## src/rtl/mips_multicycle_ctrl.sv

```systemverilog
// Main control FSM for the multicycle MIPS core: sequences the shared datapath
// through fetch/decode/execute/memory/write-back and flags unsupported opcodes.
module mips_multicycle_ctrl (
  input  logic       clk,
  input  logic       rst_n,
  input  logic [5:0] opcode,
  input  logic       mem_ready,
  output logic       pc_write,
  output logic       pc_write_cond,
  output logic       branch_ne,
  output logic       i_or_d,
  output logic       mem_read,
  output logic       mem_write,
  output logic       ir_write,
  output logic       reg_dst,
  output logic       mem_to_reg,
  output logic       reg_write,
  output logic       alu_src_a,
  output logic [1:0] alu_src_b,
  output logic [1:0] alu_op,
  output logic [1:0] pc_source,
  output logic       ext_zero,
  output logic       illegal_op
);

  localparam logic [5:0] OP_RTYPE = 6'h00;
  localparam logic [5:0] OP_J     = 6'h02;
  localparam logic [5:0] OP_BEQ   = 6'h04;
  localparam logic [5:0] OP_BNE   = 6'h05;
  localparam logic [5:0] OP_ADDI  = 6'h08;
  localparam logic [5:0] OP_SLTI  = 6'h0A;
  localparam logic [5:0] OP_ANDI  = 6'h0C;
  localparam logic [5:0] OP_ORI   = 6'h0D;
  localparam logic [5:0] OP_LW    = 6'h23;
  localparam logic [5:0] OP_SW    = 6'h2B;

  localparam logic [1:0] SRCB_B    = 2'd0;
  localparam logic [1:0] SRCB_4    = 2'd1;
  localparam logic [1:0] SRCB_IMM  = 2'd2;
  localparam logic [1:0] SRCB_IMM4 = 2'd3;

  localparam logic [1:0] ALU_ADD   = 2'd0;
  localparam logic [1:0] ALU_SUB   = 2'd1;
  localparam logic [1:0] ALU_FUNCT = 2'd2;
  localparam logic [1:0] ALU_IOP   = 2'd3;

  localparam logic [1:0] PCS_ALUOUT = 2'd1;
  localparam logic [1:0] PCS_JUMP   = 2'd2;

  typedef enum logic [3:0] {
    ST_FETCH, ST_DECODE, ST_MEM_ADDR, ST_MEM_RD, ST_MEM_WB, ST_MEM_WR,
    ST_R_EXEC, ST_R_WB, ST_I_EXEC, ST_I_WB, ST_BRANCH, ST_JUMP
  } state_t;

  state_t state_q, state_d;

  logic       fetch_q, decode_q, jump_q;
  logic       fetch_d, decode_d, jump_d;
  logic       pc_write_cond_d, branch_ne_d, iord_d, mem_read_d, mem_write_d;
  logic       reg_dst_d, mem_to_reg_d, reg_write_d, alu_src_a_d, ext_zero_d;
  logic [1:0] alu_src_b_d, alu_op_d, pc_source_d;
  logic       legal_c, zext_c;

  // Opcode classification; the IR holds opcode stable from DECODE onwards
  always_comb begin
    legal_c = 1'b0;
    zext_c  = 1'b0;
    case (opcode)
      OP_RTYPE, OP_J, OP_BEQ, OP_BNE, OP_ADDI, OP_SLTI, OP_LW, OP_SW: legal_c = 1'b1;
      OP_ANDI, OP_ORI: begin
        legal_c = 1'b1;
        zext_c  = 1'b1;
      end
      default: ;
    endcase
  end

  // Next-state logic
  always_comb begin
    state_d = state_q;
    case (state_q)
      ST_FETCH:    if (mem_ready) state_d = ST_DECODE;
      ST_DECODE: begin
        case (opcode)
          OP_RTYPE:                          state_d = ST_R_EXEC;
          OP_LW, OP_SW:                      state_d = ST_MEM_ADDR;
          OP_BEQ, OP_BNE:                    state_d = ST_BRANCH;
          OP_J:                              state_d = ST_JUMP;
          OP_ADDI, OP_SLTI, OP_ANDI, OP_ORI: state_d = ST_I_EXEC;
          default:                           state_d = ST_FETCH;
        endcase
      end
      ST_MEM_ADDR: state_d = (opcode == OP_SW) ? ST_MEM_WR : ST_MEM_RD;
      ST_MEM_RD:   if (mem_ready) state_d = ST_MEM_WB;
      ST_MEM_WB:   state_d = ST_FETCH;
      ST_MEM_WR:   if (mem_ready) state_d = ST_FETCH;
      ST_R_EXEC:   state_d = ST_R_WB;
      ST_R_WB:     state_d = ST_FETCH;
      ST_I_EXEC:   state_d = ST_I_WB;
      ST_I_WB:     state_d = ST_FETCH;
      ST_BRANCH:   state_d = ST_FETCH;
      ST_JUMP:     state_d = ST_FETCH;
      default:     state_d = ST_FETCH;
    endcase
  end

  // Moore outputs decoded from the next state so they land in flops aligned with state_q
  always_comb begin
    fetch_d         = 1'b0;
    decode_d        = 1'b0;
    jump_d          = 1'b0;
    pc_write_cond_d = 1'b0;
    branch_ne_d     = 1'b0;
    iord_d          = 1'b0;
    mem_read_d      = 1'b0;
    mem_write_d     = 1'b0;
    reg_dst_d       = 1'b0;
    mem_to_reg_d    = 1'b0;
    reg_write_d     = 1'b0;
    alu_src_a_d     = 1'b0;
    alu_src_b_d     = SRCB_B;
    alu_op_d        = ALU_ADD;
    pc_source_d     = 2'd0;
    ext_zero_d      = 1'b0;
    case (state_d)
      ST_FETCH: begin
        fetch_d     = 1'b1;
        mem_read_d  = 1'b1;
        alu_src_b_d = SRCB_4;
      end
      ST_DECODE: begin
        decode_d    = 1'b1;
        alu_src_b_d = SRCB_IMM4;
      end
      ST_MEM_ADDR: begin
        alu_src_a_d = 1'b1;
        alu_src_b_d = SRCB_IMM;
      end
      ST_MEM_RD: begin
        mem_read_d = 1'b1;
        iord_d     = 1'b1;
      end
      ST_MEM_WB: begin
        reg_write_d  = 1'b1;
        mem_to_reg_d = 1'b1;
      end
      ST_MEM_WR: begin
        mem_write_d = 1'b1;
        iord_d      = 1'b1;
      end
      ST_R_EXEC: begin
        alu_src_a_d = 1'b1;
        alu_op_d    = ALU_FUNCT;
      end
      ST_R_WB: begin
        reg_write_d = 1'b1;
        reg_dst_d   = 1'b1;
      end
      ST_I_EXEC: begin
        alu_src_a_d = 1'b1;
        alu_src_b_d = SRCB_IMM;
        alu_op_d    = ALU_IOP;
        ext_zero_d  = zext_c;
      end
      ST_I_WB: begin
        reg_write_d = 1'b1;
        ext_zero_d  = zext_c;
      end
      ST_BRANCH: begin
        alu_src_a_d     = 1'b1;
        alu_op_d        = ALU_SUB;
        pc_source_d     = PCS_ALUOUT;
        pc_write_cond_d = 1'b1;
        branch_ne_d     = (opcode == OP_BNE);
      end
      ST_JUMP: begin
        jump_d      = 1'b1;
        pc_source_d = PCS_JUMP;
      end
      default: ;
    endcase
  end

  // State and output registers; reset lands directly in FETCH with its output values
  always_ff @(posedge clk or negedge rst_n) begin
    if (!rst_n) begin
      state_q       <= ST_FETCH;
      fetch_q       <= 1'b1;
      decode_q      <= 1'b0;
      jump_q        <= 1'b0;
      pc_write_cond <= 1'b0;
      branch_ne     <= 1'b0;
      i_or_d        <= 1'b0;
      mem_read      <= 1'b1;
      mem_write     <= 1'b0;
      reg_dst       <= 1'b0;
      mem_to_reg    <= 1'b0;
      reg_write     <= 1'b0;
      alu_src_a     <= 1'b0;
      alu_src_b     <= SRCB_4;
      alu_op        <= ALU_ADD;
      pc_source     <= 2'd0;
      ext_zero      <= 1'b0;
    end else begin
      state_q       <= state_d;
      fetch_q       <= fetch_d;
      decode_q      <= decode_d;
      jump_q        <= jump_d;
      pc_write_cond <= pc_write_cond_d;
      branch_ne     <= branch_ne_d;
      i_or_d        <= iord_d;
      mem_read      <= mem_read_d;
      mem_write     <= mem_write_d;
      reg_dst       <= reg_dst_d;
      mem_to_reg    <= mem_to_reg_d;
      reg_write     <= reg_write_d;
      alu_src_a     <= alu_src_a_d;
      alu_src_b     <= alu_src_b_d;
      alu_op        <= alu_op_d;
      pc_source     <= pc_source_d;
      ext_zero      <= ext_zero_d;
    end
  end

  // Fetch completion and the illegal flag depend on same-cycle mem_ready / IR contents
  assign ir_write   = rst_n & fetch_q & mem_ready;
  assign pc_write   = rst_n & ((fetch_q & mem_ready) | jump_q);
  assign illegal_op = decode_q & ~legal_c;

endmodule

```

## config.mk

```make
export PLATFORM = asap7
export DESIGN_NAME = mips_multicycle_ctrl
export DESIGN_NICKNAME = d
export VERILOG_FILES = /design/src/rtl/mips_multicycle_ctrl.sv
export SDC_FILE = /design/constraint.sdc
export NUM_CORES = 1
export LEC_CHECK = 0
export BUFFER_PORTS_ARGS = -buffer_cell BUFx2_ASAP7_75t_R
export CORE_MARGIN = 1
export CORE_UTILIZATION = 49
export CORNER = TC
export CTS_CLUSTER_SIZE = 16
export DETAILED_ROUTE_END_ITERATION = 8
export PLACE_DENSITY_LB_ADDON = 0.1
export SYNTH_ARGS = -nofsm -noshare
export SYNTH_HDL_FRONTEND = slang
export SYNTH_SLANG_ARGS = --single-unit
```

## constraint.sdc

```tcl
# times in ps, capacitances in fF
create_clock -name clk -period 260 [get_ports clk]
set_input_delay 65 -clock clk [delete_from_list [all_inputs] [get_ports clk]]
set_output_delay 65 -clock clk [all_outputs]
set_load 2 [all_outputs]
```

# [After elaboration in Yosys (flattened, before gate mapping)]
# Index checks and enable logic that the tools add are counted.
[classes] addsub=0 mul=0 n_div=0 order_cmp=0 eq_ne=26 n_shift=0 n_mux=24 bitwise=7 reduce_logical=14
[ops] operator="$pmux 4 s7" n=1
[ops] operator="$eq 4x3->1 const B" n=6
[ops] operator="$eq 6x4->1 const B" n=4
[ops] operator="$eq 4x4->1 const B" n=5
[ops] operator="$pmux 4 s5" n=1
[ops] operator="$eq 4x2->1 const B" n=4
[ops] operator="$mux 1" n=15
[ops] operator="$reduce_or 2->1" n=7
[ops] operator="$eq 6x3->1 const B" n=2
[ops] operator="$eq 6x6->1 const B" n=2
[ops] operator="$mux 4" n=3
[ops] operator="$pmux 2 s3" n=2
[ops] operator="$reduce_or 10->1" n=1
[ops] operator="$eq 4x1->1 const B" n=2
[ops] operator="$logic_not 4->1" n=2
[ops] operator="$reduce_or 4->1" n=2
[ops] operator="$eq 6x2->1 const B" n=1
[ops] operator="$logic_not 6->1" n=1
[ops] operator="$and 1x1->1" n=5
[ops] operator="$pmux 2 s2" n=1
[ops] operator="$mux 3" n=1
[ops] operator="$reduce_or 3->1" n=1
[ops] operator="$not 1->1" n=1
[ops] operator="$or 1x1->1" n=1
[word_totals] register_bits=23 latch_bits=0 ram_bits=0 mem_bits_ro=0 out_inout_bits=19 wordCells=88 mem_count=0

# [Logic depth before layout (Yosys ltp)]
# Gate-level depths: netlist of the first run.
[logic_depth] word_depth=7 mapped_depth=8 mapped_depth_nobuf=7

# [Least setup slack after synthesis of the first run]
# No wires, ideal clock.
[synth_path] path_type="register -> register" start="reg state_q[0]" end="reg fetch_q" arrival_ps=264.6 required_ps=241.1 setup_slack_ps=-23.5 stages_incl_launch_ff=8 path_buffers=0 path_cell_list="DFFASRHQNx1 > INVx2 > OR3x1 > OA211x2 > AOI211x1 > INVx3 > OR4x1 > INVx1"
[synth_via] elab_chain_len=4 word_cells_on_any_way=13
[synth_lines] item="start: declaration" line="55" rtl="state_t state_q, state_d;"
[synth_lines] item="start signal: assignment" line="205" rtl="state_q <= state_d;"
[synth_lines] item="$eq 4x4->1, or another cell as far along" line="81" rtl="case (state_q)"
[synth_lines] item="$pmux 4 s7 *" line="81"
[synth_lines] item="named net state_d[1]" line="55"
[synth_lines] item="$logic_not 4->1 *" line="125" rtl="case (state_d)"
[synth_lines] item="$mux 1 *" line="125"
[synth_lines] item="named net fetch_d" line="58" rtl="logic fetch_d, decode_d, jump_d;"
[synth_lines] item="end signal: assignment" line="206" rtl="fetch_q <= fetch_d;"
[synth_lines] item="end: declaration" line="57" rtl="logic fetch_q, decode_q, jump_q;"
# Mark *: on every way through the listed nets, which the timed path passes. The rest lies on a longest branch.

# [Worst setup path after layout of the first run]
[layout_path] start="reg state_q[1]" end="reg alu_src_b[0]"
[layout_via] elab_chain_len=5 word_cells_on_any_way=17
[layout_lines] item="$eq 4x4->1, or another cell as far along" line="81"
[layout_lines] item="$pmux 4 s7 *" line="81"
[layout_lines] item="$eq 4x4->1 or $eq 4x2->1 (tied branches)" line="125"
[layout_lines] item="$reduce_or 2->1 (no line)"
[layout_lines] item="$pmux 2 s3 *" line="125"
[layout_lines] item="named net alu_src_b_d[0]" line="61" rtl="logic [1:0] alu_src_b_d, alu_op_d, pc_source_d;"
[layout_lines] item="end signal: assignment" line="218" rtl="alu_src_b <= alu_src_b_d;"
[layout_lines] item="end: declaration" line="19" rtl="output logic [1:0] alu_src_b,"
# Marked as above.

==> run_results.csv, run 1 <==
group,metric,value,unit
cts,cts_buffers,3,
critical_path,r2r_end,"alu_src_b[0]",
status,status,"finished, violations left",
layout,diodes,0,
yosys,synth.avg_cell_area,0.137,um^2
critical_path,setup.worst_path.start,"state_q[1]",
yosys,yosysWarningCount,1,
global_route,grt_pass1_vias,1242,
floorplan,die_y,7.86,um
cts,clock_sinks,21,
sta,fmax,3580,MHz
critical_path,start_kind,"register",
placement,port_buffers,27,
layout,syn2layout_area_growth,46.6,%
floorplan,rows,21,
critical_path,r2r_slack,-20,ps
critical_path,required,296,ps
sta,setup_tns,-124,ps
route,final_antenna_net_count,0,
cts,clock_latency,47,ps
cts,cts-root-buf,"BUFx2",
floorplan,die_x,7.86,um
route,postRouteWirelength,326,um
route,vias_per_cell,5.49,
yosys,syn-cell-area,16.8,um^2
status,violations,"negative setup slack",
pwr,max-vdd-ir-drop,0.0112,V
sta,slew_viol_final,0,
layout,fillers,200,
yosys,yosys.cell_types.count,31,
sta,fin_crit_sh,108,%
layout,largest_register_ffs,4,
pwr,leakagePower,21.2,nW
sta,holdWs,25.3,ps
critical_path,end_kind,"register",
global_route,grt_pass1_wl,540,um
route,drc_errors,0,
layout,top_register,"state_q",
yosys,syn_inst,123,
cts,clk_pin_slew,36,ps
critical_path,cp.arrival,316,ps
layout,final_cell_mix,"BUFx3, INVx1, BUFx2",
route,drtPass1Iterations,2,
layout,nets,211,
critical_path,endpoint,"alu_src_b[0]",
hold_path,min_path_type,"in2reg",
sta,tightestPinTransition,57.0,ps
global_route,track_usage,7.11,%
placement,hpwlAfterDp,266,um
placement,place_congestion,0.489,
yosys,ys_ff_latch,21,
floorplan,die_area,61.8,um^2
floorplan,pin_count,28,
cts,clk_path_buf_depth,2,
layout,final_layout_size_suffix_gt1_share,47.3,%
cts,hold_buffers,0,
sta,rsz0062_at_grt,"yes",
floorplan,start_util,50.9,%
sta,worst_clock_skew,4.81,ps
sta,setup_viol,9,
critical_path,worstSetupPathType,"reg2reg",
global_route,grt_max_degree,14,
flow_run,maxCapViolations,0,
cts,htree_levels,1,
placement,post-place-ws,-38.4,ps
critical_path,reg2reg_depth,7,
critical_path,critical_path.max_fanout,7,
sta,period_minus_slack,280,ps
route,routed-via-count,1333,
layout,layout_commonest_cell,"BUFx3",
global_route,gr-total-overflow,0,
yosys,ys_seq_area_share,47.3,%
route,wl_per_cell,1.34,um
cts,cts_tree,"done",
sta,slew_headroom,82.2,%
sta,setup_slack,-19.6,ps
sta,timing.final.hold_violations,0,
critical_path,rr_startpoint,"state_q[1]",
floorplan,coreArea,33.1,um^2
layout,reg_top3,"state_q: 4 flops, alu_op: 2 flops, alu_src_b: 2 flops",
pwr,powerDensity,17900,nW/um^2
route,drt-initial-drc-count,17,
[logic make-up after synthesis]
kind of cell	Yosys count	synth area share, %
xor gates and xnor gates	1	0.953
AOI/OAI and AO/OA	16	11.9
buffers and inverters	39	12.8
and+or+nand+nor	45	26.8
other	1	0.260
DFF	21	47.3
[critical path: stages, from the launching register on]
cell         delay, ps
DFFASRHQNx1         82
BUFx6f              31
AND4x1              20
OR3x1               28
AO221x1             41
BUFx3               27
OR3x1               28
INVx1                9
[worst min path at each step]
stage / to / cells after the start / from
after detailed placement: state_q[2] / 2 / rst_n
after floorplan: alu_src_b[0] / 0 / rst_n
after global routing: branch_ne / 2 / opcode[0]
after CTS: ext_zero / 2 / rst_n
final: branch_ne / 2 / opcode[0]
after global placement: jump_q / 2 / rst_n
[repair_timing]
action / in CTS / in global routing
gates cloned: 0 / 0
endpoints found under the hold margin: 0 / 0
setup buffers: 5 / 3
resized for setup: 10 / 13
pin swaps: 13 / 5
setup endpoints to repair: 7 / 10
[synth_stat cells]
cell         count  area (um^2)
BUFx3            4        0.350
XNOR2x2          1        0.160
AND3x4           1        0.204
AOI221x1         1        0.204
AND3x2           1        0.102
NOR2x1           3        0.262
OA21x2           5        0.510
AO21x1           2        0.175
BUFx6f           1        0.146
NOR3x1           2        0.321
OR2x2            1       0.0875
OAI22x1          1        0.146
AND2x2           8        0.700
AOI211x1         2        0.350
OAI21x1          1        0.117
NOR2x2           1        0.146
INVx3            1       0.0729
AND3x1           7        0.612
NAND2x1          2        0.175
INVx1           26         1.14
AND4x1          10         1.02
DFFASRHQNx1     21         7.96
INVx2            4        0.233
OR4x1            2        0.204
TIEHIx1          1       0.0437
AO32x1           1        0.117
OA211x2          2        0.233
BUFx2            3        0.219
OR3x1            5        0.437
AO221x1          1        0.146
AND5x1           2        0.233
[metal layers]
metal / vias to the layer above / GRT usage (%) / share of wire, % / wire [um]
M1: 536 / - / - / -
M2: 702 / 13.7 / 32 / 103
M3: 78 / 15.2 / 53 / 173
M4: 17 / 3.19 / 11 / 37
M5: 0 / 2.81 / 3.4 / 11
M6: 0 / 0 / 0 / 0
M7: - / 0 / 0 / 0
[final cells by class]
class | count | area [um^2] | share of cell area, %
Tie cell | 21 | 0.919 | 3.72
Tap cell | 42 | 1.22 | 4.96
Inverter | 31 | 1.53 | 6.21
Timing Repair Buffer | 62 | 5.88 | 23.8
Multi-Input combinational cell | 62 | 6.74 | 27.3
Clock buffer | 4 | 0.423 | 1.71
Sequential cell | 21 | 7.96 | 32.3
[metrics by stage]
step	cells	power, mW	util, %	area [um^2]
floorplan	143	0.295	-	17.8
global placement	231	0.371	68.7	22.7
detailed placement	231	0.373	68.7	22.7
CTS	240	0.441	72.1	23.9
global route	243	0.461	74.6	24.7
finish	243	0.443	74.6	24.7
[power breakdown]
part | switching, mW | total [mW] | internal [mW] | leakage (nW)
sequential | 0.0132 | 0.125 | 0.112 | 3.22
combinational | 0.125 | 0.261 | 0.136 | 17.5
clock | 0.0284 | 0.0564 | 0.0280 | 0.512
Power figures use the tool's default switching activity.
==> run 2, diff against run 1 <==
--- a/config.mk
+++ b/config.mk
@@ -9,3 +9,3 @@
 export CORE_MARGIN = 1
-export CORE_UTILIZATION = 49
+export CORE_UTILIZATION = 30
 export CORNER = TC
--- a/constraint.sdc
+++ b/constraint.sdc
@@ -4,2 +4,2 @@
 set_output_delay 65 -clock clk [all_outputs]
-set_load 2 [all_outputs]
+set_load 10 [all_outputs]
==> run 2 against run 1 <==
Compared with the run above: the flow still finishes with violations (negative setup slack); count of clock-buffer cells in the layout fell by 1; global-route usage down 2.0 points; flip-flop and latch count stayed put; final cell count is 5.8% higher; combinational power is 32% higher; critical path depth up 1; fmax rose by 0.49%; setup slack better by 1.4 ps; utilization decreased by 28 points; final area up 2.4%; critical path type unchanged; highest routed layer unchanged.
==> run_results.csv, run 2 (same netlist as run 1, synthesis figures left out) <==
group,metric,value,unit
global_route,grt_max_degree,17,
cts,cts_tree,"done",
pwr,powerDensity,20300,nW/um^2
sta,setup_viol,8,
hold_path,min_path_type,"in2reg",
critical_path,path_delay_family,"simple AND/OR/NAND/NOR gates",
critical_path,worstSetupPathType,"reg2reg",
critical_path,rr_startpoint,"state_q[2]",
cts,clock_latency,49,ps
critical_path,worstPathCellList,"AND2x4 > AO32x1 > AOI221x1 > AND2x2 > INVx2 > BUFx3 > OR4x1 > INVx1",
route,vias_per_cell,5.21,
global_route,gr-total-overflow,0,
pwr,max-vdd-ir-drop,0.00412,V
placement,dpl_cell_area,23.2,um^2
critical_path,r2r_end,"fetch_q",
critical_path,slowest_delay,80,ps
floorplan,die_y,9.49,um
hold_path,min_path_cells,2,
layout,layout_commonest_cell,"BUFx3",
route,wl_per_cell,1.33,um
sta,fin_crit_sh,107,%
layout,nets,213,
cts,cts_buffers,3,
route,drtPass1Iterations,2,
sta,holdWs,22.2,ps
status,status,"finished, violations left",
layout,reg_top3,"state_q: 4 flops, alu_op: 2 flops, alu_src_b: 2 flops",
critical_path,critical_path.max_fanout,5,
route,postRouteWirelength,342,um
layout,largest_register_ffs,4,
flow_run,maxCapViolations,0,
critical_path,reg2reg_depth,8,
sta,worst_clock_skew,5.64,ps
critical_path,start_kind,"register",
global_route,track_usage,5.07,%
layout,final_layout_size_suffix_gt1_share,49.3,%
layout,final_cell_mix,"BUFx3, INVx1, BUFx2",
global_route,grt_pass1_wl,579,um
floorplan,pin_count,28,
sta,slew_headroom,82.9,%
placement,port_buffers,27,
cts,hold_buffers,0,
critical_path,r2r_slack,-18,ps
sta,tightestPinTransition,54.6,ps
layout,top_register,"state_q",
critical_path,path_depth,8,
critical_path,setup.worst_path.start,"state_q[2]",
layout,final_cell_area,25.3,um^2
cts,cts-root-buf,"BUFx2",
route,final_antenna_net_count,0,
route,drc_errors,0,
floorplan,die_area,90.0,um^2
sta,slew_viol_final,0,
route,routed-via-count,1340,
floorplan,rows,27,
layout,fillers,285,
cts,clk_path_buf_depth,2,
cts,htree_levels,1,
floorplan,start_util,31.0,%
layout,syn2layout_area_growth,50.1,%
sta,rsz0062_at_grt,"yes",
critical_path,crit_path_top_delay_cell,"DFFASRHQNx1",
critical_path,endpoint,"fetch_q",
critical_path,critPathBufInv,3,
sta,fmax,3590,MHz
cts,clk_pin_slew,40,ps
floorplan,die_x,9.49,um
pwr,leakagePower,21.8,nW
critical_path,end_kind,"register",
layout,diodes,0,
sta,timing.final.hold_violations,0,
sta,period_minus_slack,278,ps
sta,setup_slack,-18.2,ps
placement,hpwlAfterDp,282,um
route,drt-initial-drc-count,34,
placement,place_congestion,0.483,
cts,clock_sinks,21,
critical_path,cp.arrival,316,ps
floorplan,coreArea,54.3,um^2
critical_path,required,298,ps
placement,post-place-ws,-41.2,ps
status,violations,"negative setup slack",
global_route,grt_pass1_vias,1265,
[run 2: cell types whose count changed in the layout (fill, tap and decap cells not counted), sizes merged]
cell / previous run / this run
BUF: 66 / 67
INV: 31 / 32
[run 2: final cells by class]
cell class              count  area, um^2  share of cell area, %
clock buffers               3       0.219                  0.866
flip-flops and latches     21        7.96                   31.5
well taps                  54        1.57                   6.24
repair buffers             64        6.07                   24.0
tie cells                  21       0.919                   3.64
inverters                  31        1.55                   6.12
clock inverters             1      0.0875                  0.346
multi-input cells          62        6.88                   27.3
[run 2: what timing repair did]
item / CTS / global route
endpoints found under the setup margin: 9 / 12
pin swaps: 13 / 8
gates resized for setup: 22 / 13
setup buffers: 6 / 2
[run 2: worst min-delay path by stage]
stage	startpoint	end	slack (ps)
2_1_floorplan	rst_n	alu_src_b[0]	38
6_report	opcode[0]	branch_ne	22
5_1_grt	opcode[0]	branch_ne	19
3_3_place_gp	rst_n	reg_write	81
3_5_place_dp	rst_n	reg_write	82
4_1_cts	rst_n	reg_write	22
[run 2: stage by stage]
stage	TNS, ps	power (mW)	util [%]	cells
floorplan	-119	0.352	-	143
global placement	-283	0.436	42.6	245
detailed placement	-295	0.436	42.6	245
CTS	-92.7	0.508	45.3	255
global route	-172	0.533	46.5	257
finish	-87.4	0.514	46.5	257
[run 2: metal layers]
metal	track usage (%)	up-vias	wire, um
M4	1.19	19	23
M1	-	540	-
M3	10.3	66	172
M2	11.1	715	131
M5	2.16	0	15
M6	0	0	0
M7	0	-	0
[run 2: power by group]
group,internal (mW),switching (mW)
Combinational,0.156,0.190
Clock,0.0139,0.0312
Sequential,0.112,0.0112
Total,0.281,0.232
==> run 3, diff against run 2 <==
- CORE_ASPECT_RATIO: unset -> 1.5
==> run 3 against run 2 <==
Compared with the run above: the run still ends with negative setup slack unresolved; sequential power is essentially flat; die area up 0.69%; final cell count grew 3.1%; fmax fell by 0.25%; critical path depth fell by 1; register-to-register slack about the same; non-clock buffer count decreased by 4; via count fell by 1.8%; critical endpoint unchanged; highest routed layer unchanged.
==> run_results.csv, run 3 (same netlist as run 1, synthesis figures left out) <==
group,metric,value,unit
critical_path,required,296,ps
placement,place_congestion,0.516,
critical_path,reg2reg_depth,7,
critical_path,setup.worst_path.start,"state_q[0]",
hold_path,min_path_type,"in2reg",
critical_path,rr_startpoint,"state_q[0]",
global_route,use_m2,8.38,%
sta,setup_slack,-18.9,ps
layout,diodes,0,
sta,slew_headroom,80.7,%
route,wl_m3,185,um
route,drc_errors,0,
global_route,grt_use_m3,11.2,%
status,violations,"negative setup slack",
cts,clk_path_buf_depth,2,
cts,htree_levels,1,
global_route,grtUsagem4,1.40,%
pwr,max-vdd-ir-drop,0.00350,V
critical_path,end_kind,"register",
critical_path,crit_path_top_delay_cell,"DFFASRHQNx1",
global_route,grt_busiest_layer,"M3",
floorplan,pin_count,28,
cts,cts_tree,"done",
route,postRouteWirelength,335,um
layout,fillers,294,
cts,clock_latency,48,ps
critical_path,r2r_end,"fetch_q",
global_route,track_usage,4.75,%
sta,fin_crit_sh,107,%
critical_path,start_kind,"register",
layout,top_register,"state_q",
floorplan,start_util,31.2,%
placement,dpl_cell_area,23.3,um^2
layout,post-route-util,46.7,%
route,wl_per_cell,1.26,um
cts,clk_pin_slew,37,ps
critical_path,slowest_delay,70,ps
sta,timing.final.hold_violations,0,
hold_path,min_path_cells,2,
route,drt-initial-drc-count,14,
placement,port_buffers,27,
route,m2_length,113,um
layout,syn2layout_area_growth,49.7,%
floorplan,die_area,90.6,um^2
status,status,"finished, violations left",
cts,clock_sinks,21,
global_route,grt_pass1_vias,1265,
sta,period_minus_slack,279,ps
critical_path,worstPathCellList,"INVx2 > OR3x1 > OA211x2 > AOI211x1 > INVx3 > OR4x1 > INVx1",
layout,nets,209,
sta,setup_viol,8,
pwr,p_sw_share,44.4,%
floorplan,die_y,11.2,um
floorplan,die_x,8.11,um
sta,fmax,3580,MHz
floorplan,rows,33,
route,final_antenna_net_count,0,
pwr,p_sw,0.226,mW
layout,final_cell_area,25.2,um^2
global_route,grt_max_degree,13,
global_route,grt_pass1_wl,555,um
route,route.m4.wl,23,um
route,drtPass1Iterations,2,
critical_path,cp.arrival,315,ps
pwr,seqPwrFrac,24.4,%
route,routed-via-count,1316,
pwr,p_int,0.283,mW
route,vias_per_cell,4.97,
layout,final_layout_size_suffix_gt1_share,48.2,%
hold_path,hp-start,"opcode[0]",
layout,final_cells,265,
placement,post-place-ws,-47.0,ps
flow_run,maxCapViolations,0,
placement,hpwlAfterDp,283,um
pwr,clkPwrFrac,11.2,%
sta,tightestPinTransition,61.7,ps
layout,largest_register_ffs,4,
critical_path,critical_path.max_fanout,8,
hold_path,min_to,"branch_ne",
sta,rsz0062_at_grt,"yes",
layout,reg_top3,"state_q: 4 flops, alu_op: 2 flops, alu_src_b: 2 flops",
pwr,leakagePower,20.8,nW
layout,layout_commonest_cell,"BUFx3",
pwr,combPwrFrac,64.4,%
floorplan,coreArea,53.9,um^2
critical_path,r2r_slack,-19,ps
sta,slew_viol_final,0,
cts,cts_buffers,3,
sta,worst_clock_skew,5.44,ps
cts,cts-root-buf,"BUFx2",
pwr,powerDensity,20200,nW/um^2
placement,dpl.cell_count,255,
global_route,gr-total-overflow,0,
critical_path,worstSetupPathType,"reg2reg",
pwr,p_total,0.508,mW
layout,final_cell_mix,"BUFx3, INVx1, BUFx2",
[run 3: cell count changes in the layout (fill, tap and decap cells not counted), sizes merged]
cell / change
INV: -1
BUF: -3
[run 3: layer usage]
metal	share of wire, %	vias to the layer above
M7	0	-
M6	0	0
M5	3.9	0
M4	6.9	13
M3	55	74
M2	34	697
M1	-	532
[run 3: metrics by stage]
step	setup TNS, ps	hold slack, ps
finish	-101	25.5
global route	-177	23.4
CTS	-112	27.7
detailed placement	-340	85.0
global placement	-314	85.2
floorplan	-119	38.3
[run 3: worst max-delay path: cells and delay by family, from the launching register on]
family | cells | cell delay, ps
AO/OA/AOI/OAI | 2 | 70
buffers and inverters | 3 | 52
flip-flops | 1 | 70
AND/OR/NAND/NOR | 2 | 72
[run 3: area by class of cell]
cell class,instances,area (um^2),share of cell area [%]
clock buffer,4,0.423,1.68
timing repair buffer,60,5.64,22.4
tap,66,1.92,7.64
multi-input combinational,62,6.78,26.9
tie,21,0.919,3.65
sequential,21,7.96,31.6
inverter,31,1.53,6.08
[run 3: worst max-delay path by stage]
stage	to	slack, ps
2_1_floorplan	mem_read	-20
3_3_place_gp	branch_ne	-43
3_5_place_dp	branch_ne	-47
4_1_cts	i_or_d	-19
5_1_grt	fetch_q	-27
6_report	fetch_q	-19
[run 3: timing repair]
| item | 4_1_cts | 5_1_grt |
|---|---|---|
| gates resized for setup | 14 | 15 |
| hold endpoints to repair | 0 | 0 |
| endpoints found under the setup margin | 10 | 12 |
| setup buffers | 4 | 2 |
| pin swaps | 14 | 11 |
| hold buffers | 0 | 0 |
[run 3: power by group through the flow]
stage | clock [mW] | sequential, mW | combinational [mW]
CTS | 0.0579 | 0.124 | 0.322
global placement | 0 | 0.127 | 0.310
floorplan | 0 | 0.129 | 0.223
finish | 0.0569 | 0.124 | 0.327
detailed placement | 0 | 0.127 | 0.309
global route | 0.0603 | 0.125 | 0.339
